--- src/rtl/scan_pkg.sv ---
// scan_pkg: frame state encoding and chain-length helper shared by the scan frame sequencer.
package scan_pkg;
    typedef enum logic [2:0] {IDLE, SHIFT_IN, LATCH, CAPTURE, SHIFT_OUT, DONE} scan_state_t;
    function automatic int chain_len(input int num_designs, input int num_ios);
        return num_designs * num_ios;
    endfunction
endpackage

--- src/rtl/scan_clk_phase.sv ---
// scan_clk_phase: half-period counter that splits each bit slot into a low and a high half.
module scan_clk_phase #(
    parameter int CLK_DIV = 1
) (
    input  logic clk,
    input  logic reset,
    input  logic en,
    output logic phase,
    output logic phase_nxt,
    output logic slot_start,
    output logic rise,
    output logic sample,
    output logic slot_end
);
    localparam int CW = $clog2(CLK_DIV) + 1;
    localparam logic [CW-1:0] LAST = CW'(CLK_DIV - 1);
    logic [CW-1:0] cnt_q, cnt_d;
    logic phase_q, phase_d, wrap;
    always_comb begin
        wrap = cnt_q == LAST;
        cnt_d = en && !wrap ? cnt_q + CW'(1) : '0;
        phase_d = en && (wrap ? !phase_q : phase_q);
    end
    always_ff @(posedge clk) begin
        if (reset) begin
            cnt_q <= '0;
            phase_q <= 1'b0;
        end else begin
            cnt_q <= cnt_d;
            phase_q <= phase_d;
        end
    end
    assign phase = phase_q;
    assign phase_nxt = phase_d;
    assign slot_start = en && !phase_q && cnt_q == '0;
    assign rise = en && phase_q && cnt_q == '0;
    assign sample = en && phase_q && wrap;
    assign slot_end = sample;
endmodule

--- src/rtl/scan_frame_sequencer.sv ---
// scan_frame_sequencer: counted shift-in / latch / capture / shift-out frame engine for the design scan chain.
module scan_frame_sequencer
    import scan_pkg::*;
#(
    parameter int NUM_DESIGNS = 250,
    parameter int NUM_IOS = 8,
    parameter int CLK_DIV = 1
) (
    input  logic               clk,
    input  logic               reset,
    input  logic               run,
    input  logic [8:0]         active_select,
    input  logic [NUM_IOS-1:0] inputs,
    output logic [NUM_IOS-1:0] outputs,
    output logic               ready,
    output logic               busy,
    output logic               scan_clk_out,
    output logic               scan_data_out,
    output logic               scan_select,
    output logic               scan_latch_en,
    input  logic               scan_data_in
);
    localparam int L = chain_len(NUM_DESIGNS, NUM_IOS);
    localparam int BW = $clog2(L);
    localparam int IW = $clog2(NUM_IOS);

    scan_state_t state_q, state_d;
    logic [BW-1:0] bit_q, bit_d;
    logic [8:0] sel_q, sel_d;
    logic [NUM_IOS-1:0] in_q, in_d, shadow_q, shadow_d, out_q, out_d;
    logic ready_q, ready_d, busy_q, busy_d, sclk_q, sclk_d, sdata_q, sdata_d;
    logic ssel_q, ssel_d, slatch_q, slatch_d;
    logic en, last, phase, phase_nxt, slot_start, rise, sample, slot_end;
    logic unused_strobes;

    // Slot counter c drives chain position L-1-c; these decode that position.
    function automatic logic hit(input logic [BW-1:0] b, input logic [8:0] s);
        return (32'(L - 1) - 32'(b)) / 32'(NUM_IOS) == 32'(s);
    endfunction
    function automatic logic [IW-1:0] bit_idx(input logic [BW-1:0] b);
        return IW'((32'(L - 1) - 32'(b)) % 32'(NUM_IOS));
    endfunction

    assign en = state_q != IDLE && state_q != DONE;
    assign unused_strobes = phase ^ rise ^ slot_start;

    scan_clk_phase #(.CLK_DIV(CLK_DIV)) u_phase (
        .clk(clk),
        .reset(reset),
        .en(en),
        .phase(phase),
        .phase_nxt(phase_nxt),
        .slot_start(slot_start),
        .rise(rise),
        .sample(sample),
        .slot_end(slot_end)
    );

    always_comb begin
        state_d = state_q;
        bit_d = bit_q;
        sel_d = sel_q;
        in_d = in_q;
        shadow_d = shadow_q;
        out_d = out_q;
        ready_d = 1'b0;
        last = bit_q == BW'(L - 1);
        case (state_q)
            SHIFT_IN: if (slot_end) begin
                bit_d = last ? '0 : bit_q + BW'(1);
                state_d = last ? LATCH : SHIFT_IN;
            end
            LATCH: if (slot_end) state_d = CAPTURE;
            CAPTURE: if (slot_end) state_d = SHIFT_OUT;
            SHIFT_OUT: begin
                if (sample && hit(bit_q, sel_q)) shadow_d[bit_idx(bit_q)] = scan_data_in;
                if (slot_end) begin
                    bit_d = last ? '0 : bit_q + BW'(1);
                    state_d = last ? DONE : SHIFT_OUT;
                end
            end
            DONE: begin
                out_d = shadow_q;
                ready_d = 1'b1;
                state_d = IDLE;
            end
            default: state_d = IDLE;
        endcase
        if (run && (state_q == IDLE || state_q == DONE)) begin
            state_d = SHIFT_IN;
            sel_d = active_select;
            in_d = inputs;
            bit_d = '0;
            shadow_d = '0;
        end
        // Scan pins are computed from next-cycle state so they leave straight from flops.
        busy_d = state_d != IDLE;
        sclk_d = phase_nxt && state_d != LATCH;
        slatch_d = phase_nxt && state_d == LATCH;
        ssel_d = state_d == CAPTURE;
        sdata_d = state_d == SHIFT_IN && hit(bit_d, sel_d) && in_d[bit_idx(bit_d)];
    end

    always_ff @(posedge clk) begin
        if (reset) begin
            state_q <= IDLE;
            bit_q <= '0;
            sel_q <= '0;
            in_q <= '0;
            shadow_q <= '0;
            out_q <= '0;
            ready_q <= 1'b0;
            busy_q <= 1'b0;
            sclk_q <= 1'b0;
            sdata_q <= 1'b0;
            ssel_q <= 1'b0;
            slatch_q <= 1'b0;
        end else begin
            state_q <= state_d;
            bit_q <= bit_d;
            sel_q <= sel_d;
            in_q <= in_d;
            shadow_q <= shadow_d;
            out_q <= out_d;
            ready_q <= ready_d;
            busy_q <= busy_d;
            sclk_q <= sclk_d;
            sdata_q <= sdata_d;
            ssel_q <= ssel_d;
            slatch_q <= slatch_d;
        end
    end

    assign outputs = out_q;
    assign ready = ready_q;
    assign busy = busy_q;
    assign scan_clk_out = sclk_q;
    assign scan_data_out = sdata_q;
    assign scan_select = ssel_q;
    assign scan_latch_en = slatch_q;
endmodule

--- config.mk ---
export PLATFORM = ihp-sg13g2
export DESIGN_NAME = scan_frame_sequencer
export DESIGN_NICKNAME = d
export VERILOG_FILES = /design/src/rtl/scan_pkg.sv /design/src/rtl/scan_clk_phase.sv /design/src/rtl/scan_frame_sequencer.sv
export SDC_FILE = /design/constraint.sdc
export NUM_CORES = 1
export LEC_CHECK = 0
export ABC_AREA = 0
export ABC_CLOCK_PERIOD_IN_PS = 2900
export BUFFER_PORTS_ARGS = -buffer_cell sg13g2_buf_1
export CAP_MARGIN = 10
export CORE_ASPECT_RATIO = 2
export CORE_MARGIN = 35
export CORE_UTILIZATION = 35
export DETAILED_ROUTE_END_ITERATION = 7
export PLACE_DENSITY = 0.62
export REMOVE_ABC_BUFFERS = 1
export SYNTH_ARGS = -nofsm -noshare
export SYNTH_HDL_FRONTEND = slang
export SYNTH_HIERARCHICAL = 1
export SYNTH_SLANG_ARGS = --single-unit
--- constraint.sdc ---
create_clock -name clk -period 2.9 [get_ports clk]
set_clock_uncertainty 0.15 [all_clocks]
set_input_delay 0.29 -clock clk [delete_from_list [all_inputs] [get_ports clk]]
set_output_delay 0.29 -clock clk [all_outputs]
set_load 0.01 [all_outputs]
After elaboration in Yosys (flattened, before gate mapping)
Cells that the tools add are included.
{ "word_totals": {"ff_bits": 55, "in_bits": 21, "output_inout_bits": 14, "wordCells": 78} }
{ "classes": {"add_sub_neg": 4, "magnitude_cmp": 3, "n_eq_ne": 13, "muxes": 21, "bitwise_logic": 2, "n_reduce_logical": 21} }
{ "op_table": {"columns": ["operator", "n"], "rows": [
  ["$eq A29 B9 Y1", 2],
  ["$mux W11", 4],
  ["$sub A11 B11 Y12 const A", 2],
  ["$mux W3", 5],
  ["$eq A3 B2 Y1 const B", 4],
  ["$logic_and A1 B1 Y1", 12],
  ["$pmux W3 S4", 1],
  ["$add A11 B1 Y11 const B", 1],
  ["$eq A11 B11 Y1 const B", 1],
  ["$mux W9", 1],
  ["$bwmux W8", 1],
  ["$lt A3 B4 Y1 const B", 2],
  ["$mux W8", 1],
  ["$eq A3 B1 Y1 const B", 2],
  ["$eq A3 B3 Y1 const B", 2],
  ["$reduce_bool A3 Y1", 2],
  ["$reduce_or A2 Y1", 3],
  ["$mux W1", 5],
  ["$bmux W1 S3", 1],
  ["$demux W1 S3", 1],
  ["$ge A3 B1 Y1 const B", 1],
  ["$logic_not A3 Y1", 1],
  ["$ne A3 B2 Y1 const B", 1],
  ["$ne A3 B3 Y1 const B", 1],
  ["6 further kinds", 7]
]} }

Logic depth before layout (Yosys ltp)
Gate-level depths: netlist of run 1.
{ "depth": {"ltp_word": 11, "depth_mapped": 16, "ltp_nobuf": 12} }

Cells and area by module
The synthesis of run 1 kept the hierarchy.
{ "by_module_without_submodules": {"columns": ["module", "instances", "cells_each", "area_per_inst_um2", "seq_area_each_um2"], "rows": [
  ["scan_frame_sequencer", 1, 397, 6041.9, 2596.4],
  ["scan_clk_phase", 1, 14, 197.8, 98.0]
]} }

Least setup slack after synthesis of run 1
OpenSTA, ideal clock, no wires.
{ "synth_path": {"path_type": "register -> register", "start": "register state_q[0]", "end": "register sdata_q (netlist: scan_data_out)", "setup_ns": 0.136, "t_arrival_ns": 1.914, "required_ns": 2.614, "slack_ns": 0.699, "stages_incl_launch_ff": 17, "n_path_buf": 4, "period_less_slack_ns": 2.201, "cell_sequence": "dfrbpq_1 > xnor2_1 > buf_4 > nand2_1 > inv_1 > nor3_1 > buf_1 > buf_4 > nand2b_1 > buf_4 > nor3_2 > nand3_1 > nor2_2 > a21oi_2 > nor4_2 > nand3_1 > nor4_2"} }
{ "synth_between": {"elab_chain_cells": 11, "word_cells_on_any_way": 32, "classes_between": "add/sub: 1; eq/ne: 8; mux: 13; reduce/logical: 10"} }
{ "synth_lines": {"columns": ["item", "line", "rtl"], "rows": [
  ["from (decl)", "scan_frame_sequencer.sv:27", "scan_state_t state_q, state_d;"],
  ["from (signal assigned)", "scan_frame_sequencer.sv:119", "state_q <= state_d;"],
  ["$ne A3 B3 Y1 / $reduce_bool A3 Y1 (equally long branches)", "scan_frame_sequencer.sv:44", "assign en = state_q != IDLE && state_q != DONE;"],
  ["$logic_and A1 B1 Y1 *", "scan_frame_sequencer.sv:44", null],
  ["net en", "scan_frame_sequencer.sv:33", "logic en, last, phase, phase_nxt, slot_start, rise, sample, slot_end;"],
  ["$logic_and A1 B1 Y1 *", null, null],
  ["$logic_and A1 B1 Y1 *", "scan_clk_phase.sv:37", "assign sample = en && phase_q && wrap;"],
  ["net slot_end", "scan_frame_sequencer.sv:33", null],
  ["$mux W11", "scan_frame_sequencer.sv:69, scan_frame_sequencer.sv:77", null],
  ["$mux W11", null, null],
  ["$mux W11", "scan_frame_sequencer.sv:89", "if (run && (state_q == IDLE || state_q == DONE)) begin"],
  ["$sub A11 B11 Y12", "scan_frame_sequencer.sv:41", "return IW'((32'(L - 1) - 32'(b)) % 32'(NUM_IOS));"],
  ["$bmux W1 S3 / $eq A29 B9 Y1 (equally long branches)", "scan_frame_sequencer.sv:101, scan_frame_sequencer.sv:38", null],
  ["$mux W1 (implied by the code) / $logic_and A1 B1 Y1 (equally long branches)", "scan_frame_sequencer.sv:101", "sdata_d = state_d == SHIFT_IN && hit(bit_d, sel_d) && in_d[bit_idx(bit_d)];"],
  ["$logic_and A1 B1 Y1 *", "scan_frame_sequencer.sv:101", null],
  ["to (signal assigned)", "scan_frame_sequencer.sv:128", "sdata_q <= sdata_d;"],
  ["to (decl)", "scan_frame_sequencer.sv:31", "logic ready_q, ready_d, busy_q, busy_d, sclk_q, sclk_d, sdata_q, sdata_d;"]
]} }
Mark *: on every way through the listed nets, which the timed path passes. The rest lies on a longest branch. The select of a mux whose other input is x is not followed.
A chain may end at the register's enable or synchronous reset.

Final worst setup path of run 1
{ "layout_path": {"start": "register state_q[2]", "end": "register sdata_q (netlist: scan_data_out)"} }
{ "layout_between": {"elab_chain_cells": 11, "word_cells_on_any_way": 32, "classes_between": "add/sub: 1; eq/ne: 8; mux: 13; reduce/logical: 10"} }
{ "layout_lines": {"columns": ["item", "line"], "rows": [
  ["$ne A3 B3 Y1 / $reduce_bool A3 Y1 (equally long branches)", "scan_frame_sequencer.sv:44"],
  ["$logic_and A1 B1 Y1 *", "scan_frame_sequencer.sv:44"],
  ["net en", "scan_frame_sequencer.sv:33"],
  ["$logic_and A1 B1 Y1 *", null],
  ["$logic_and A1 B1 Y1 *", "scan_clk_phase.sv:37"],
  ["$mux W11", "scan_frame_sequencer.sv:69, scan_frame_sequencer.sv:77"],
  ["$mux W11", null],
  ["$mux W11", "scan_frame_sequencer.sv:89"],
  ["$sub A11 B11 Y12", "scan_frame_sequencer.sv:41"],
  ["$bmux W1 S3 / $eq A29 B9 Y1 (equally long branches)", "scan_frame_sequencer.sv:101, scan_frame_sequencer.sv:38"],
  ["$mux W1 (implied by the code) / $logic_and A1 B1 Y1 (equally long branches)", "scan_frame_sequencer.sv:101"],
  ["$logic_and A1 B1 Y1 *", "scan_frame_sequencer.sv:101"]
]} }
Marked as above.

==> results of run 1 <==
path summary, 6_finish.rpt:
kind / startpoint / endpoint / slack, ns
worst max-delay path: state_q[2] / scan_data_out / 0.34
worst min-delay path: inputs[2] / in_q[2] / 0.13
worst max register to register: state_q[2] / scan_data_out / 0.34
worst min register to register: outputs[6] / outputs[6] / 0.14
per-layer routing:
layer / vias up / wire [um] / global-route usage
Metal1: 1588 / - / -
Metal2: 1282 / 7050 / 0.1204
Metal3: 108 / 4514 / 0.05234
Metal4: 2 / 1205 / 0.003917
Metal5: - / 24 / 0
registers in the layout, summed over array words and instances, names as in the netlist:
register,cells
bit_q,11
sel_q,9
in_q,8
outputs,8
shadow_q,8
state_q,3
busy,1
ready,1
scan_clk_out,1
scan_data_out,1
scan_latch_en,1
scan_select,1
u_phase/cnt_q,1
u_phase/phase,1
power by group:
part / switching, mW / internal [mW]
combinational: 0.0620 / 0.0372
sequential: 0.00948 / 1.05
clock: 0.183 / 0.230
worst max-delay path: cells and delay by family, from the launching register on:
kind            cells  cell delay [ns]
simple gates        9             1.64
flops               1             0.20
xor+xnor            1             0.20
compound gates      1             0.17
buf+inv             1             0.04
cell type report:
class,instances,area (um^2),share of cell area
Sequential cell,55,2694,0.3833
Tie cell,56,406.4,0.05782
Clock inverter,1,5.443,0.0007744
Timing Repair Buffer,65,471.7,0.06711
Inverter,11,59.88,0.008518
Multi-Input combinational cell,312,3179,0.4522
Clock buffer,9,212.3,0.03020
==> impl_metrics.toml, run 1 <==
[final_layout]
final_cells = 509
num_antenna_cells = 0
drive_above_1_share = 0.02750
layout_commonest_cell = "buf_1"
nNetsFinal = 531
fin_util = 0.4034
fin_area_um2 = 7029
layout_common_cells = "buf_1 (65), nand2_1 (61), dfrbpq_1 (55), tiehi (55), a21oi_1 (36)"
fillers = 1135
area_growth_pct = 12.81

[cts]
clock_latency_ns = 0.18
cts_setup_buffers = 0
clockRootBuffer = "buf_8"
cts_buffers = 9
clk_pin_slew_ns = 0.03
cts.repair.resized = 0
clockBufferDepth = 2
cts_tree = "done"
h-tree-depth = 3
clock_sinks = 55
hold_buffers = 0

[synth]
synth_cells = 410
yosysWarnings = 4
synth_area_um2 = 6231
post_synth.cell_area_avg_um2 = 15.20

[worst_setup_path]
crit_path_max_incr_delay_ns = 0.35
crit_type = "reg -> reg"
path_cells = "xnor2_1 > nand2_1 > inv_1 > nor3_1 > nand2b_1 > nor3_2 > nand3_1 > nand3b_1 > nand4_1 > o21ai_1 > nand4_1 > nor4_2"
crit_path_frequent_cell = "nand4_1"
cp.required_ns = 2.79
crit_arrival_ns = 2.45
rr_worst_depth = 12
startpoint_type = "flop"
crit_slowest_cell = "nand3_1"
cp_max_fo = 7
end_kind = "flop"

[drt]
wl_per_cell_um = 25.14
vias_per_cell = 5.855
dr.pass1.iters = 4
drtIter0Drc = 212
via_count = 2980
postRouteAntennaNets = 0
wl_um = 12800
drc = 0

[floorplan]
dieArea_um2 = 42510
row_count = 49
fp.dieW_um = 164.3
core-area_um2 = 17430
ios = 35
start_util = 0.3576
well_tap_count = 0
die_h_um = 258.7

[timing]
setup_tns_ns = 0
worst_hold_slack_ns = 0.1282
hold_violations = 0
setup_ws_ns = 0.3404
fmax_mhz = 390.7
rsz0062_at_grt = "no"
setup_viol = 0
relSlewSlack = 0.8273
fin_crit_ns = 2.560
tightest_slew_ns = 0.4330
period_share = 0.8826
drv_fanout = 0
drv_slew = 0

[placement]
io_buffers = 34
gp_congestion = 0.4860
dp_slack_ns = 0.3269
place_hpwl_um = 10660
place_area_um2 = 6811
place_inst = 499

[min_path]
hold_class = "in -> reg"
whs_path_depth = 3

[power_and_ir_drop]
power.leakage_nw = 664.8
p_per_area_nw_per_um2 = 223.0
finalPower_mw = 1.567
ir_drop_v = 0.002432

[global_routing]
grt_overflow = 0
grt_pass1_vias = 2882
grt_pass1_wl_um = 19630
grt_max_degree = 9
antenna_found_initial = 0
grt_util_all_layers = 0.04220

[run]
cap_violations = 0

[status]
status = "finished clean"
Power figures use the tool's default switching activity.
==> run 2: changes to the inputs <==
==> constraint.sdc (replaced) <==
create_clock -name clk -period 2.9 [get_ports clk]
set_clock_uncertainty 0.15 [all_clocks]
set_input_delay 0.145 -clock clk [delete_from_list [all_inputs] [get_ports clk]]
set_output_delay 0.145 -clock clk [all_outputs]
set_load 0.01 [all_outputs]
==> run 2 against run 1 <==
  * Wire length is 0.35% higher
  * Global-route usage barely moved
  * Clock power barely moved
  * Fmax rose by 1.2%
  * Critical path depth unchanged
  * Sequential power about the same
  * Non-clock buffer count rose by 10
  * First-iteration DRC count increased by 8.5%
  * Register-to-register slack gained 0.03 ns
  * Clock-buffer cell count did not move
  * Die area stayed put
  * Setup slack gained 0.031 ns
  * Highest routed layer is now Metal4
==> impl_metrics.toml, run 2 (synthesized netlist as in run 1, its figures left out) <==
[worst_setup_path]
startpoint_type = "flop"
r2r-end = "scan_data_out"
rr_worst_depth = 12
crit_family = "simple AND/OR/NAND/NOR gates"
cp_max_fo = 7
crit_arrival_ns = 2.42
path_depth = 12
startpoint = "state_q[2]"
crit_buf_inv = 1
end_kind = "flop"
crit_path_max_incr_delay_ns = 0.36
endpoint = "scan_data_out"
cp.required_ns = 2.79
crit_slowest_cell = "nand3_1"
crit_path_frequent_cell = "nand4_1"
crit_type = "reg -> reg"
regToRegSetupSlack_ns = 0.37
rr_startpoint = "state_q[2]"
path_cells = "xnor2_1 > nand2_1 > inv_1 > nor3_1 > nand2b_1 > nor3_2 > nand3_1 > nand3b_1 > nand4_1 > o21ai_1 > nand4_1 > nor4_2"

[power_and_ir_drop]
p_sw_frac = 0.1630
p_int_mw = 1.319
p_clk_frac = 0.263
power.leakage_nw = 655.0
p_sw_mw = 0.2572
p_per_area_nw_per_um2 = 219.3
pwr-share-seq = 0.669
combPwrFrac = 0.068
ir_drop_v = 0.001620

[drt]
vias_per_cell = 6.008
drc = 0
dr.pass1.iters = 4
via_count = 3118
drtIter0Drc = 230
wl_per_cell_um = 24.74
postRouteAntennaNets = 0
wl_um = 12840

[cts]
cts_tree = "done"
clockBufferDepth = 2
cts_setup_buffers = 0
cts.repair.resized = 0
hold_buffers = 10
clock_latency_ns = 0.18
cts_buffers = 9
clk_pin_slew_ns = 0.03
clock_sinks = 55
h-tree-depth = 3
clockRootBuffer = "buf_8"

[placement]
gp_congestion = 0.4873
io_buffers = 34
place_inst = 499
place_hpwl_um = 10650

[final_layout]
layout_common_cells = "buf_1 (65), nand2_1 (61), dfrbpq_1 (55), tiehi (55), a21oi_1 (36)"
layout_commonest_cell = "buf_1"
drive_above_1_share = 0.02697
num_antenna_cells = 0
fin_util = 0.4127
area_growth_pct = 15.43
regMostFlops = "bit_q"
final_cells = 519
largest_reg_flops = 11
largestRegisters = "bit_q (11), sel_q (9)"
nNetsFinal = 541

[floorplan]
start_util = 0.3576
die_h_um = 258.7
ios = 35
row_count = 49
well_tap_count = 0
fp.dieW_um = 164.3
dieArea_um2 = 42510
core-area_um2 = 17430

[timing]
rsz0062_at_grt = "no"
fin_crit_ns = 2.528
setup_viol = 0
drv_fanout = 0
worst_hold_slack_ns = 0.01273
setup_tns_ns = 0
fmax_mhz = 395.5
drv_slew = 0
relSlewSlack = 0.8087
tightest_slew_ns = 0.4795
hold_violations = 0
period_share = 0.8719

[global_routing]
busiest_layer = "Metal2"
antenna_found_initial = 0
use_metal2 = 0.1215
grt_pass1_vias = 2899
grtUsagemetal3 = 0.05100
grt_util_all_layers = 0.04171
use_metal4 = 0.002223
grt_pass1_wl_um = 19430
grt_overflow = 0
grt_max_degree = 9

[run]
cap_violations = 0

[status]
status = "finished clean"

[min_path]
hold_class = "in -> reg"
-- run 2: worst min-delay path by stage --
stage / start / to / depth (start not counted)
floorplan: reset / in_q[0] / 1
global placement: shadow_q[7] / outputs[7] / 2
CTS: active_select[2] / sel_q[2] / 3
finish: active_select[6] / sel_q[6] / 3
detailed placement: shadow_q[4] / outputs[4] / 2
global route: active_select[2] / sel_q[2] / 3
-- run 2: stage by stage --
stage          cell area [um^2]  total power [mW]  worst slack (ns)
6_report                   7192             1.577            0.3716
5_1_grt                    7192             1.632           0.08409
4_1_cts                    7192             1.589            0.3137
3_5_place_dp               6811             1.164            0.3333
3_3_place_gp               6811             1.163            0.4263
2_1_floorplan              6340             1.123            0.2428
-- run 2: final cells by class --
class                   count  area [um^2]
fillers                  1129        10230
flip-flops and latches     55         2694
multi-input cells         312         3179
repair buffers             75        635.0
clock inverters             1        5.443
inverters                  11        59.88
tie cells                  56        406.4
clock buffers               9        212.3
-- run 2: tightest hold or removal path, stage by stage --
cell	delay [ns]
buf_1	0.07
nand2_1	0.04
a21oi_1	0.05
-- run 2: power by group through the flow --
| stage | Sequential, mW | Combinational, mW | Clock (mW) |
|---|---|---|---|
| 3_3_place_gp | 1.07 | 0.0982 | 0 |
| 5_1_grt | 1.06 | 0.121 | 0.455 |
| 2_1_floorplan | 1.06 | 0.0595 | 0 |
| 3_5_place_dp | 1.07 | 0.0988 | 0 |
| 6_report | 1.05 | 0.108 | 0.415 |
| 4_1_cts | 1.06 | 0.107 | 0.427 |
-- run 2: layer usage --
| metal | vias to the layer above | routed length [um] |
|---|---|---|
| Metal5 | - | 0 |
| Metal4 | 0 | 940 |
| Metal3 | 124 | 4559 |
| Metal2 | 1382 | 7340 |
| Metal1 | 1612 | - |
==> run 3: changes to the inputs <==
--- a/config.mk
+++ b/config.mk
@@ -11,9 +11,9 @@
 export CAP_MARGIN = 10
 export CORE_ASPECT_RATIO = 2
 export CORE_MARGIN = 35
-export CORE_UTILIZATION = 35
+export CORE_UTILIZATION = 30
 export DETAILED_ROUTE_END_ITERATION = 7
-export PLACE_DENSITY = 0.62
+export PLACE_DENSITY = 0.56
 export REMOVE_ABC_BUFFERS = 1
 export SYNTH_ARGS = -nofsm -noshare
 export SYNTH_HDL_FRONTEND = slang
==> run 3 against run 2 <==
  * Non-clock buffer count stayed put
  * Cell count did not move
  * Total power barely moved
  * Sequential power is essentially flat
  * Sequential share of layout area hardly changed
  * Combinational power is essentially flat
  * Critical endpoint unchanged
  * Global-route usage fell by 0.31 points
==> impl_metrics.toml, run 3 (synthesized netlist as in run 1, its figures left out) <==
[worst_setup_path]
path_cells = "xnor2_1 > nand2_1 > inv_1 > nor3_1 > nand2b_1 > nor3_2 > nand3_1 > nand3b_1 > nand4_1 > o21ai_1 > nand4_1 > nor4_2"
crit_path_frequent_cell = "nand4_1"
rr_worst_depth = 12
cp_max_fo = 7
end_kind = "flop"
crit_arrival_ns = 2.33
cp.required_ns = 2.79
crit_slowest_cell = "nand3_1"
crit_path_max_incr_delay_ns = 0.36
crit_type = "reg -> reg"
startpoint_type = "flop"

[floorplan]
fp.dieW_um = 171.9
ios = 35
row_count = 53
dieArea_um2 = 47070
core-area_um2 = 20390
well_tap_count = 0
start_util = 0.3056
die_h_um = 273.8

[min_path]
hold_class = "in -> reg"
whs_path_depth = 3

[final_layout]
largestRegisters = "bit_q (11), sel_q (9)"
nNetsFinal = 541
layout_commonest_cell = "buf_1"
layout_common_cells = "buf_1 (64), nand2_1 (61), dfrbpq_1 (55), tiehi (55), a21oi_1 (36)"
num_antenna_cells = 0
area_growth_pct = 15.58
regMostFlops = "bit_q"
drive_above_1_share = 0.02697
fin_util = 0.3532
largest_reg_flops = 11
fillers = 1387

[timing]
fmax_mhz = 409.7
setup_tns_ns = 0
hold_violations = 0
period_share = 0.8416
tightest_slew_ns = 0.3860
drv_fanout = 0
rsz0062_at_grt = "no"
drv_slew = 0
fin_crit_ns = 2.441
relSlewSlack = 0.8461
setup_viol = 0

[global_routing]
grt_max_degree = 9
grt_pass1_wl_um = 20170
grt_overflow = 0
antenna_found_initial = 0
grt_util_all_layers = 0.03866
grt_pass1_vias = 2977

[drt]
wl_um = 13030
vias_per_cell = 5.854
wl_per_cell_um = 25.10
routed-wl-metal4_um = 821
via_count = 3038
drtIter0Drc = 229
drc = 0
postRouteAntennaNets = 0
wl_metal2_um = 7943
dr.pass1.iters = 4
wl_metal3_um = 4263

[placement]
io_buffers = 34
gp_congestion = 0.4807
place_hpwl_um = 10660

[cts]
hold_buffers = 11
cts_tree = "done"
clk_pin_slew_ns = 0.03
h-tree-depth = 3
cts_setup_buffers = 0
cts.repair.resized = 0
cts_buffers = 9
clockRootBuffer = "buf_8"
clock_sinks = 55
clock_latency_ns = 0.18
clockBufferDepth = 2

[power_and_ir_drop]
power.leakage_nw = 835.2
ir_drop_v = 0.002676
p_per_area_nw_per_um2 = 219.0

[run]
cap_violations = 0

[status]
status = "finished clean"
## run 3: metrics by stage
stage                     hold WS (ns)  cells  worst slack [ns]  cell area, um^2  power [mW]
final                          0.02364    519            0.4595             7201       1.577
after global routing           0.01919    519            0.2182             7201       1.634
after CTS                      0.01257    519            0.5087             7201       1.595
after detailed placement        0.1384    498            0.5348             6804       1.162
after global placement          0.1334    498            0.5980             6804       1.161
after floorplan                0.04772    434            0.2428             6340       1.123
## run 3: path summary, 6_finish.rpt
| check | to | from | slack [ns] |
|---|---|---|---|
| min reg2reg | outputs[7] | shadow_q[7] | 0.14 |
| min | in_q[7] | inputs[7] | 0.02 |
| max reg2reg | scan_data_out | state_q[2] | 0.46 |
| max | scan_data_out | state_q[2] | 0.46 |
## run 3: where the power goes
group          switching (mW)  internal, mW  total [mW]
clock network           0.185         0.230       0.415
logic                  0.0622        0.0446       0.107
registers             0.00948          1.05        1.05
## run 3: final cells by class
cell class,instances,area [um^2],share of cell area
Clock inverter,1,5.443,0.0007559
Inverter,11,59.88,0.008314
Sequential cell,55,2694,0.3741
Multi-Input combinational cell,312,3179,0.4414
Timing Repair Buffer,75,644.1,0.08944
Clock buffer,9,212.3,0.02948
Tie cell,56,406.4,0.05644
## run 3: routing by layer
layer | part of all wire | GRT usage | vias up
Metal4 | 0.063 | 0.002775 | 0
Metal2 | 0.61 | 0.1138 | 1316
Metal1 | - | - | 1604
Metal3 | 0.33 | 0.04484 | 118
Metal5 | 0 | 0 | -
## run 3: critical path: cells and delay by family, from the launching register on
family,cells,cell delay [ns]
XOR/XNOR,1,0.17
AND/OR/NAND/NOR,9,1.61
AO/OA/AOI/OAI,1,0.12
buffers and inverters,1,0.04
flip-flops,1,0.21
